===== src/rtl/video_timing_gen.sv =====
`timescale 1ns/1ps
// video_timing_gen: raster timing master. Counts HCNT/VCNT, decodes raw
// DE/HS/VS, delays them to meet the returning pixel pipeline, and registers
// the panel outputs.
// Ports: iCLK pixel clock; reset async active-low;
//        iR/iG/iB colour arriving PIPE_DLY clocks after its coordinates;
//        HCNT/VCNT registered coordinates; oFRAME decode of (0,0);
//        oDE/oHS/oVS/oR/oG/oB panel outputs, colour forced to 0 outside DE.
module video_timing_gen #(
    parameter int unsigned H_ACTIVE = 1920,
    parameter int unsigned H_FP     = 88,
    parameter int unsigned H_SYNC   = 44,
    parameter int unsigned H_BP     = 148,
    parameter int unsigned V_ACTIVE = 1080,
    parameter int unsigned V_FP     = 4,
    parameter int unsigned V_SYNC   = 5,
    parameter int unsigned V_BP     = 36,
    parameter bit          HS_POL   = 1'b1,
    parameter bit          VS_POL   = 1'b1,
    parameter int unsigned PIPE_DLY = 2
) (
    input  logic        iCLK,
    input  logic        reset,
    input  logic [7:0]  iR,
    input  logic [7:0]  iG,
    input  logic [7:0]  iB,
    output logic [11:0] HCNT,
    output logic [10:0] VCNT,
    output logic        oFRAME,
    output logic        oDE,
    output logic        oHS,
    output logic        oVS,
    output logic [7:0]  oR,
    output logic [7:0]  oG,
    output logic [7:0]  oB
);

    localparam logic [11:0] H_ACT  = 12'(H_ACTIVE);
    localparam logic [11:0] HS_BEG = 12'(H_ACTIVE + H_FP);
    localparam logic [11:0] HS_END = 12'(H_ACTIVE + H_FP + H_SYNC);
    localparam logic [11:0] H_LAST =
        12'(H_ACTIVE + H_FP + H_SYNC + H_BP - 1);

    localparam logic [10:0] V_ACT  = 11'(V_ACTIVE);
    localparam logic [10:0] VS_BEG = 11'(V_ACTIVE + V_FP);
    localparam logic [10:0] VS_END = 11'(V_ACTIVE + V_FP + V_SYNC);
    localparam logic [10:0] V_LAST =
        11'(V_ACTIVE + V_FP + V_SYNC + V_BP - 1);

    logic [11:0] hcnt_q, hcnt_d;
    logic [10:0] vcnt_q, vcnt_d;

    logic de_r, hs_r, vs_r;

    logic [PIPE_DLY-1:0] de_dly_q, de_dly_d;
    logic [PIPE_DLY-1:0] hs_dly_q, hs_dly_d;
    logic [PIPE_DLY-1:0] vs_dly_q, vs_dly_d;

    logic       de_q, de_d;
    logic       hs_q, hs_d;
    logic       vs_q, vs_d;
    logic [7:0] r_q, r_d;
    logic [7:0] g_q, g_d;
    logic [7:0] b_q, b_d;

    always_comb begin
        hcnt_d = hcnt_q + 12'd1;
        vcnt_d = vcnt_q;
        if (hcnt_q == H_LAST) begin
            hcnt_d = 12'd0;
            if (vcnt_q == V_LAST) begin
                vcnt_d = 11'd0;
            end else begin
                vcnt_d = vcnt_q + 11'd1;
            end
        end
    end

    always_comb begin
        de_r = (hcnt_q < H_ACT) && (vcnt_q < V_ACT);
        hs_r = ((hcnt_q >= HS_BEG) && (hcnt_q < HS_END))
               ? HS_POL : ~HS_POL;
        vs_r = ((vcnt_q >= VS_BEG) && (vcnt_q < VS_END))
               ? VS_POL : ~VS_POL;
    end

    // Stage 0 takes the raw decode; the last stage lines up with iR/iG/iB.
    always_comb begin
        de_dly_d    = de_dly_q;
        hs_dly_d    = hs_dly_q;
        vs_dly_d    = vs_dly_q;
        de_dly_d[0] = de_r;
        hs_dly_d[0] = hs_r;
        vs_dly_d[0] = vs_r;
        for (int i = 1; i < int'(PIPE_DLY); i++) begin
            de_dly_d[i] = de_dly_q[i-1];
            hs_dly_d[i] = hs_dly_q[i-1];
            vs_dly_d[i] = vs_dly_q[i-1];
        end
    end

    always_comb begin
        de_d = de_dly_q[PIPE_DLY-1];
        hs_d = hs_dly_q[PIPE_DLY-1];
        vs_d = vs_dly_q[PIPE_DLY-1];
        r_d  = de_d ? iR : 8'h00;
        g_d  = de_d ? iG : 8'h00;
        b_d  = de_d ? iB : 8'h00;
    end

    always_ff @(posedge iCLK or negedge reset) begin
        if (!reset) begin
            hcnt_q   <= '0;
            vcnt_q   <= '0;
            de_dly_q <= '0;
            hs_dly_q <= {PIPE_DLY{~HS_POL}};
            vs_dly_q <= {PIPE_DLY{~VS_POL}};
            de_q     <= 1'b0;
            hs_q     <= ~HS_POL;
            vs_q     <= ~VS_POL;
            r_q      <= '0;
            g_q      <= '0;
            b_q      <= '0;
        end else begin
            hcnt_q   <= hcnt_d;
            vcnt_q   <= vcnt_d;
            de_dly_q <= de_dly_d;
            hs_dly_q <= hs_dly_d;
            vs_dly_q <= vs_dly_d;
            de_q     <= de_d;
            hs_q     <= hs_d;
            vs_q     <= vs_d;
            r_q      <= r_d;
            g_q      <= g_d;
            b_q      <= b_d;
        end
    end

    assign HCNT   = hcnt_q;
    assign VCNT   = vcnt_q;
    assign oFRAME = (hcnt_q == 12'd0) && (vcnt_q == 11'd0);
    assign oDE    = de_q;
    assign oHS    = hs_q;
    assign oVS    = vs_q;
    assign oR     = r_q;
    assign oG     = g_q;
    assign oB     = b_q;

endmodule


===== config.mk =====
export PLATFORM = ihp-sg13g2
export DESIGN_NAME = video_timing_gen
export DESIGN_NICKNAME = d
export VERILOG_FILES = /design/src/rtl/video_timing_gen.sv
export SDC_FILE = /design/constraint.sdc
export NUM_CORES = 1
export LEC_CHECK = 0
export ABC_AREA = 1
export BUFFER_PORTS_ARGS = -buffer_cell sg13g2_buf_4
export CAP_MARGIN = 10
export CORE_ASPECT_RATIO = 1.25
export CORE_MARGIN = 17
export CORE_UTILIZATION = 51
export CTS_CLUSTER_DIAMETER = 30
export CTS_CLUSTER_SIZE = 6
export DETAILED_ROUTE_END_ITERATION = 10
export PLACE_DENSITY = 0.81
export SYNTH_ARGS = -nofsm -noshare
export SYNTH_HDL_FRONTEND = slang
export SYNTH_SLANG_ARGS = --single-unit

===== constraint.sdc =====
create_clock -name iCLK -period 1.34 [get_ports iCLK]
set_input_delay 0.067 -clock iCLK [delete_from_list [all_inputs] [get_ports iCLK]]
set_output_delay 0.067 -clock iCLK [all_outputs]
set_load 0.05 [all_outputs]

==> results of run 1 <==
routing by layer:
layer   routed length, um  track usage  part of all wire
Metal2               4790        0.224              0.55
Metal3               3850        0.121              0.44
Metal4                117      0.00223             0.013
Metal5                  0            0                 0
layout make-up:
cell class / instances / area, sq um / share of cell area
Timing Repair Buffer: 116 / 1610 / 0.272
Clock buffer: 9 / 131 / 0.0220
Inverter: 48 / 267 / 0.0450
Multi-Input combinational cell: 121 / 1180 / 0.198
Sequential cell: 56 / 2740 / 0.463
cells in the mapped netlist:
| library cell | count | share of area |
|---|---|---|
| a21oi_1 | 8 | 0.017 |
| a21oi_2 | 1 | 0.0034 |
| and3_1 | 1 | 0.0030 |
| buf_1 | 3 | 0.0052 |
| dfrbpq_1 | 56 | 0.65 |
| inv_1 | 47 | 0.061 |
| inv_4 | 1 | 0.0026 |
| nand2_1 | 42 | 0.072 |
| nand2_2 | 5 | 0.013 |
| nand2b_1 | 2 | 0.0043 |
| nand3_1 | 5 | 0.011 |
| nand3b_1 | 1 | 0.0030 |
| nand4_1 | 4 | 0.010 |
| nor2_1 | 11 | 0.019 |
| nor2_2 | 3 | 0.0078 |
| nor2b_1 | 3 | 0.0065 |
| nor2b_2 | 3 | 0.0091 |
| nor3_1 | 8 | 0.017 |
| nor3_2 | 7 | 0.027 |
| nor4_1 | 3 | 0.0078 |
| nor4_2 | 1 | 0.0052 |
| o21ai_1 | 2 | 0.0043 |
| xnor2_1 | 10 | 0.034 |
| xor2_1 | 1 | 0.0034 |
through the flow:
| step | std cells | utilization |
|---|---|---|
| after CTS | 350 | 0.748 |
| after detailed placement | 317 | 0.682 |
| final | 350 | 0.748 |
| after global routing | 350 | 0.748 |
| after global placement | 317 | 0.682 |
| after floorplan | 228 | - |
timing repair:
action | in CTS | in global routing
setup buffers | 0 | 0
hold buffers | 24 | 0
setup endpoints to repair | 0 | 0
endpoints found under the hold margin | 24 | 0
cells in the final DEF (no fill, tap or decap):
master | netlist | final
nor4_2 | 1 | 1
inv_1 | 47 | 47
a21oi_2 | 1 | 1
nand3_1 | 5 | 5
nand2b_1 | 2 | 2
xnor2_1 | 10 | 10
and3_1 | 1 | 1
inv_4 | 1 | 1
dfrbpq_1 | 56 | 56
buf_4 | 0 | 85
nor2b_2 | 3 | 3
buf_1 | 3 | 14
nand3b_1 | 1 | 1
nand4_1 | 4 | 4
nand2_2 | 5 | 5
a21oi_1 | 8 | 8
nor3_1 | 8 | 8
nor2b_1 | 3 | 3
xor2_1 | 1 | 1
dlygate4sd3_1 | 0 | 24
nand2_1 | 42 | 42
nor4_1 | 3 | 3
buf_2 | 0 | 2
nor3_2 | 7 | 7
nor2_2 | 3 | 3
nor2_1 | 11 | 11
o21ai_1 | 2 | 2
power by group:
group | switching [mW] | internal [mW]
logic | 0.121 | 0.119
clock network | 0.328 | 0.248
registers | 0.00834 | 2.24
total | 0.457 | 2.60
worst min-delay path by stage:
stage | from | end | slack (ns) | depth (start not counted)
2_1_floorplan | iB[6] | oB[6] | 0.15 | 2
3_3_place_gp | vs_dly_q[1] | oVS | 0.18 | 0
3_5_place_dp | vs_dly_q[1] | oVS | 0.18 | 0
4_1_cts | reset | VCNT[0] | 0.03 | 1
5_1_grt | reset | VCNT[1] | 0.02 | 1
6_report | reset | VCNT[0] | 0.04 | 1
sequential cells by signal, summed over array words and instances (netlist names), 2 cells and up:
name and flops:
HCNT 12, VCNT 11, oB 8, oG 8, oR 8, de_dly_q 2, hs_dly_q 2, vs_dly_q 2
logic make-up (layout without fill, tap and decap cells):
kind of cell,Yosys count,after routing,share of synthesized area
flip-flops,56,56,0.652
XOR/XNOR,11,11,0.0379
buffers and inverters,51,173,0.0686
AO/OA/AOI/OAI,11,11,0.0250
AND/OR/NAND/NOR,99,99,0.216
critical path: cells and delay by family, from the launching register on:
kind                   cells  cell delay, ns
buffers and inverters      1            0.08
and+or+nand+nor            6            0.71
AOI/OAI and AO/OA          1            0.07
DFF                        1            0.22
==> impl_metrics.csv, run 1 <==
group,metric,value,unit
logic_synthesis,synth-seq-area-share,0.652,
flow_run,cap_violations,0,
worst_setup_path,crit_path_start,"HCNT[0]",
clock_network,clock_latency,0.23,ns
clock_network,ctsResizeCount,0,
clock_network,cts_buffers,9,
global_route,antenna_found_initial,0,
cells_and_area,design_area,0.00593,sq mm
logic_synthesis,synth_cell_types,24,
cells_and_area,n_antenna_cell,0,
worst_setup_path,r2r_start,"HCNT[0]",
clock_network,clkSinkCount,56,
global_route,grt_pass1_vias,2007,
timing,fmax,0.834,GHz
die,die_area,0.0156,sq mm
timing,setup_slack,0.141,ns
routing,routedWlPerCell,25.0,um
routing,first_pass_iters,4,
logic_synthesis,avgSynthCellArea,18.5,sq um
power_and_ir_drop,finalPower,3.06,mW
clock_network,cts_root_buffer,"buf_4",
placement,port_buffers,76,
logic_synthesis,ys_ff_latch,56,
clock_network,cts_max_level,3,
placement,pre_cts_ws,0.152,ns
global_route,grt-ovfl-total,0,
timing,slew-limit-headroom,0.887,
routing,drt_iter0_drc,107,
cells_and_area,drive_gt1_frac,0.309,
cells_and_area,layout-area-overhead-vs-synth,41.0,%
logic_synthesis,netlist_instances,228,
timing,setup_tns,0,ns
outcome,status,"complete, no violations",
die,die_w,115,um
worst_setup_path,required,1.45,ns
worst_setup_path,rr_worst_depth,8,
routing,wl,8750,um
timing,rsz0062_at_grt,"false",
global_route,grt_use_total,0.0827,
timing,worst_slew_pin_slew,0.283,ns
logic_synthesis,synth_nets,254,
placement,dp_hpwl,6360,um
timing,fin_crit,1.20,ns
routing,vias_per_cell,5.27,
worst_setup_path,cp-end-kind,"flip-flop",
clock_network,clk_pin_slew_worst_paths,0.05,ns
power_and_ir_drop,power_density,516,mW/mm^2
worst_setup_path,path_cells,"nand2_2 -> nor2b_2 -> nand2_2 -> nor3_2 -> inv_4 -> nor2b_2 -> a21oi_2 -> nor2_1",
placement,dpl-instance-area,0.00541,sq mm
die,nWellTaps,0,
die,chipHeight,136,um
clock_network,clockBufferDepth,2,
die,pin_count,77,
logic_synthesis,yosys_warnings,1,
timing,drv_slew,0,
worst_setup_path,r2r_end,"VCNT[2]",
worst_setup_path,slowest_delay,0.26,ns
worst_setup_path,reg2reg_slack,0.14,ns
power_and_ir_drop,leakagePower,178,nW
worst_setup_path,crit_path_top_delay_cell,"nor3_2",
routing,drtAntennaViolNets,0,
timing,drv_fanout,0,
worst_setup_path,crit_path_end,"VCNT[2]",
timing,min_period_over_period,0.895,
worst_setup_path,cp.arrival,1.31,ns
worst_setup_path,worstPathMaxFanout,5,
logic_synthesis,synth_area,0.00421,sq mm
power_and_ir_drop,max-vdd-ir-drop,12.9,mV
timing,whs,0.0409,ns
timing,finalHoldViolations,0,
clock_network,cts_tree,"built",
cells_and_area,finish.net_count,378,
global_route,grt_pass1_wl,14000,um
worst_setup_path,crit_type,"flip-flop to flip-flop",
die,core_area,0.00793,sq mm
routing,num_vias,1844,
cells_and_area,n_fill_cell,316,
die,initial_core_util,0.531,
global_route,grt_max_degree,9,
timing,final.setup_skew,0.00363,ns
worst_setup_path,startpoint_type,"flip-flop",
min_path,hold_class,"input pin to async pin",
timing,setup_viol,0,
die,row_count,26,
placement,gp_congestion,0.553,
routing,drc,0,
(Power assumes the default switching activity.)
==> run 2: changes to the inputs <==
Settings changed: GPL_TIMING_DRIVEN set to 0.
==> run 2 against run 1 <==
  * Clock skew rose by 0.0011 ns
  * Largest cell class unchanged
  * Total power rose by 0.22%
  * Maximum frequency shrank 1.3%
  * Cell area decreased by 0.18%
  * Combinational power barely moved
  * Global-route usage shrank 0.053 points
  * Largest power group unchanged
  * Worst setup slack worse by 0.016 ns
  * Clock power is 1% higher
==> impl_metrics.csv, run 2 (synthesis gave the netlist of run 1 again) <==
group,metric,value,unit
die,chipHeight,136,um
routing,drt_iter0_drc,118,
timing,whs,0.138,ns
timing,fin_crit,1.22,ns
timing,finalHoldViolations,0,
timing,drv_slew,0,
clock_network,cts_max_level,3,
timing,worst_slew_pin_slew,0.282,ns
die,row_count,26,
routing,wl,8820,um
timing,fmax,0.823,GHz
routing,drtAntennaViolNets,0,
power_and_ir_drop,power_density,518,mW/mm^2
timing,setup_tns,0,ns
cells_and_area,multi_input_comb_area,0.00118,sq mm
cells_and_area,finalNonFillerCells,349,
placement,port_buffers,76,
clock_network,clockBufferDepth,2,
power_and_ir_drop,max-vdd-ir-drop,7.39,mV
routing,num_vias,1886,
global_route,grt_pass1_wl,13800,um
cells_and_area,n_fill_cell,306,
clock_network,cts_tree,"built",
global_route,grt_pass1_vias,1986,
clock_network,clkSinkCount,56,
clock_network,cts_buffers,9,
die,pin_count,77,
clock_network,clk_pin_slew_worst_paths,0.05,ns
die,core_area,0.00793,sq mm
worst_setup_path,cp-end-kind,"output port",
placement,pre_cts_ws,0.149,ns
cells_and_area,finish.net_count,377,
timing,slew-limit-headroom,0.888,
flow_run,cap_violations,0,
global_route,grt_max_degree,9,
placement,gp_congestion,0.552,
timing,drv_fanout,0,
die,die_w,115,um
cells_and_area,largest_reg_flops,12,
cells_and_area,most-common-layout-cells,"85 x buf_4, 56 x dfrbpq_1, 47 x inv_1",
worst_setup_path,startpoint_type,"flip-flop",
clock_network,ctsResizeCount,0,
global_route,grt-ovfl-total,0,
placement,dp_hpwl,6300,um
worst_setup_path,cp.arrival,1.15,ns
die,initial_core_util,0.531,
timing,final.setup_skew,0.00471,ns
routing,drc,0,
worst_setup_path,worstPathMaxFanout,5,
timing,min_period_over_period,0.907,
cells_and_area,layout-area-overhead-vs-synth,40.7,%
clock_network,cts_root_buffer,"buf_4",
cells_and_area,n_antenna_cell,0,
routing,routedWlPerCell,25.3,um
clock_network,clock_latency,0.24,ns
cells_and_area,final_common_cell,"buf_4",
clock_network,cts_setup_buffers,0,
worst_setup_path,crit_type,"flip-flop to output port",
worst_setup_path,required,1.27,ns
timing,setup_slack,0.125,ns
placement,dp_cells,316,
die,die_area,0.0156,sq mm
global_route,antenna_found_initial,0,
die,nWellTaps,0,
cells_and_area,ff_latch_area,0.00274,sq mm
min_path,hold_class,"input pin to async pin",
timing,rsz0062_at_grt,"false",
timing,setup_viol,0,
outcome,status,"complete, no violations",
global_route,grt_use_total,0.0821,
power_and_ir_drop,finalPower,3.07,mW
routing,first_pass_iters,4,
power_and_ir_drop,leakagePower,179,nW
routing,vias_per_cell,5.40,
cells_and_area,drive_gt1_frac,0.304,
run 2: path summary, 6_finish.rpt:
check,startpoint,endpoint,slack (ns),cells after the start
max,VCNT[8],oFRAME,0.12,4
min,reset,VCNT[7],0.14,2
max reg2reg,HCNT[0],VCNT[2],0.13,8
min reg2reg,vs_dly_q[1],oVS,0.19,0
max in group asynchronous,reset,oB[0],0.76,4
min in group iCLK,vs_dly_q[1],oVS,0.19,0
run 2: where the power goes:
group | switching, mW | internal, mW | total, mW
clock | 0.336 | 0.248 | 0.584
combinational | 0.121 | 0.118 | 0.239
sequential | 0.00798 | 2.24 | 2.24
run 2: layer usage:
metal | GRT usage | wire length (um) | vias to the layer above
Metal1 | - | - | 987
Metal5 | 0 | 0 | -
Metal4 | 0 | 282 | 0
Metal2 | 0.229 | 4570 | 860
Metal3 | 0.118 | 3960 | 39
run 2: critical path, stage by stage (launching register included):
cell	delay (ns)
dfrbpq_1	0.23
nor3_2	0.17
nand2_1	0.12
nor4_1	0.21
buf_4	0.19
run 2: through the flow:
step | utilization | area [sq um]
final | 0.747 | 5920
after global routing | 0.747 | 5920
after CTS | 0.747 | 5920
after detailed placement | 0.681 | 5400
after global placement | 0.670 | 5310
after floorplan | - | 4210
run 2: layout make-up:
class | instances | share of cell area
Clock buffer | 9 | 0.0221
Buffer | 3 | 0.00368
Multi-Input combinational cell | 121 | 0.199
Inverter | 48 | 0.0451
Sequential cell | 56 | 0.463
Timing Repair Buffer | 112 | 0.267
run 2: timing repair:
action	4_1_cts	5_1_grt
hold buffers	24	0
setup endpoints to repair	0	0
hold endpoints to repair	24	0
==> run 3: changes to the inputs <==
Settings changed: BUFFER_PORTS_ARGS -buffer_cell sg13g2_buf_4 to not set, CORE_UTILIZATION 51 to 60, DONT_BUFFER_PORTS set to 1, PLACE_DENSITY 0.81 to 0.8.
==> run 3 against run 2 <==
  * The flow now finishes with violations (fanout limit)
  * First-iteration DRC count shrank 29%
  * Flip-flop and latch count is the same
  * Sequential share of layout area grew 11 points
  * Largest power group unchanged
==> impl_metrics.csv, run 3 (synthesis gave the netlist of run 1 again) <==
group,metric,value,unit
min_path,hold_class,"input pin to async pin",
cells_and_area,most-common-layout-cells,"47 x inv_1, 42 x nand2_1, 33 x dfrbpq_1",
outcome,violations,"fanout limit",
worst_setup_path,crit_path_top_delay_cell,"nor4_2",
cells_and_area,design_area,0.00488,sq mm
power_and_ir_drop,power_density,606,mW/mm^2
timing,rsz0062_at_grt,"true",
power_and_ir_drop,finalPower,2.96,mW
timing,setup_slack,0.0134,ns
timing,drv_slew,0,
timing,setup_tns,0,ns
die,core_area,0.00675,sq mm
power_and_ir_drop,max-vdd-ir-drop,5.39,mV
routing,drtAntennaViolNets,0,
outcome,status,"finished with violations",
cells_and_area,drive_gt1_frac,0.219,
flow_run,cap_violations,0,
clock_network,cts_max_level,3,
timing,worst_slew_pin_slew,0.525,ns
clock_network,cts_tree,"built",
global_route,antenna_found_initial,0,
routing,drt_iter0_drc,84,
timing,finalHoldViolations,0,
cells_and_area,finish.net_count,293,
routing,vias_per_cell,5.58,
global_route,grt_pass1_wl,10400,um
placement,dp_hpwl,4640,um
routing,routedWlPerCell,24.9,um
timing,final.setup_skew,0.00560,ns
cells_and_area,n_antenna_cell,0,
die,initial_core_util,0.623,
cells_and_area,layout-area-overhead-vs-synth,16.1,%
cells_and_area,largest_reg_flops,12,
routing,drc,0,
die,nWellTaps,0,
clock_network,clockBufferDepth,2,
cells_and_area,ff_latch_area,0.00279,sq mm
routing,wl_metal3,2790,um
die,pin_count,77,
timing,fin_crit,1.33,ns
routing,first_pass_iters,4,
worst_setup_path,crit_type,"flip-flop to output port",
clock_network,clkSinkCount,56,
placement,pre_cts_ws,-0.152,ns
placement,dp_cells,230,
worst_setup_path,cp-end-kind,"output port",
global_route,grt-ovfl-total,0,
power_and_ir_drop,leakagePower,154,nW
cells_and_area,final_common_cell,"inv_1",
worst_setup_path,slowest_delay,0.48,ns
worst_setup_path,cp.arrival,1.26,ns
worst_setup_path,worstPathMaxFanout,5,
timing,drv_fanout,1,
cells_and_area,finalNonFillerCells,265,
clock_network,clock_latency,0.23,ns
routing,wl,6610,um
cells_and_area,fin_util,0.724,
worst_setup_path,startpoint_type,"flip-flop",
timing,whs,0.0650,ns
placement,port_buffers,0,
cells_and_area,n_fill_cell,277,
clock_network,clk_pin_slew_worst_paths,0.05,ns
worst_setup_path,required,1.27,ns
die,row_count,24,
routing,num_vias,1479,
timing,setup_viol,0,
placement,dpl-instance-area,0.00422,sq mm
cells_and_area,multi_input_comb_area,0.00120,sq mm
routing,dr_wl_metal4,104,um
global_route,grt_use_total,0.0704,
die,chipHeight,128,um
die,die_w,109,um
clock_network,cts_buffers,9,
routing,metal2Wirelength,3720,um
timing,slew-limit-headroom,0.791,
die,die_area,0.0139,sq mm
placement,gp_congestion,0.519,
timing,min_period_over_period,0.990,
global_route,grt_pass1_vias,1491,
clock_network,cts_root_buffer,"buf_4",
timing,fmax,0.754,GHz
global_route,grt_max_degree,57,
worst_setup_path,path_cells,"nor3_2 -> nand2_1 -> nor4_2",
[run 3: cell types whose count changed in the layout (fill, tap and decap cells not counted)]
cell / change
dfrbpq_2: +23
nor3_2: +1
buf_4: -76
nor4_2: +2
buf_8: +1
nor3_1: -1
nor4_1: -2
buf_16: +1
dfrbpq_1: -23
buf_1: -10
[run 3: power breakdown]
group          switching, mW  internal (mW)  total [mW]
Clock                  0.316          0.248       0.564
Combinational         0.0340         0.0517      0.0857
Sequential            0.0685           2.24        2.31
Total                  0.419           2.54        2.96
[run 3: path summary, 6_finish.rpt]
check / from / endpoint / slack (ns) / cells after the start
min: reset / VCNT[2] / 0.07 / 1
max reg2reg: VCNT[0] / VCNT[10] / 0.11 / 8
max in group asynchronous: reset / oB[2] / 1.22 / 1
max: VCNT[8] / oFRAME / 0.01 / 3
min reg2reg: hs_dly_q[0] / hs_dly_q[1] / 0.19 / 0
min in group iCLK: hs_dly_q[0] / hs_dly_q[1] / 0.19 / 0
[run 3: final cells by class]
cell class,count,area share
clock buffer,9,0.0267
timing repair buffer,28,0.0973
inverter,48,0.0546
multi-input combinational,121,0.247
sequential,56,0.570
buffer,3,0.00446
[run 3: timing repair]
| item | in CTS | in global routing |
|---|---|---|
| gates cloned | 0 | 0 |
| hold endpoints to repair | 80 | 56 |
| setup buffers | 0 | 1 |
| resized for setup | 23 | 3 |
| hold buffers | 24 | 1 |
| pin swaps | 3 | 1 |
| setup endpoints to repair | 6 | 8 |
[run 3: critical path: cells and delay by family (launching register included)]
| kind | cells | cell delay (ns) |
|---|---|---|
| and+or+nand+nor | 3 | 0.76 |
| DFF | 1 | 0.27 |
[run 3: layer usage]
layer	track usage	vias to the layer above	share of wire
Metal1	-	819	-
Metal2	0.198	641	0.56
Metal3	0.0996	19	0.42
Metal4	0	0	0.016
Metal5	0	-	0
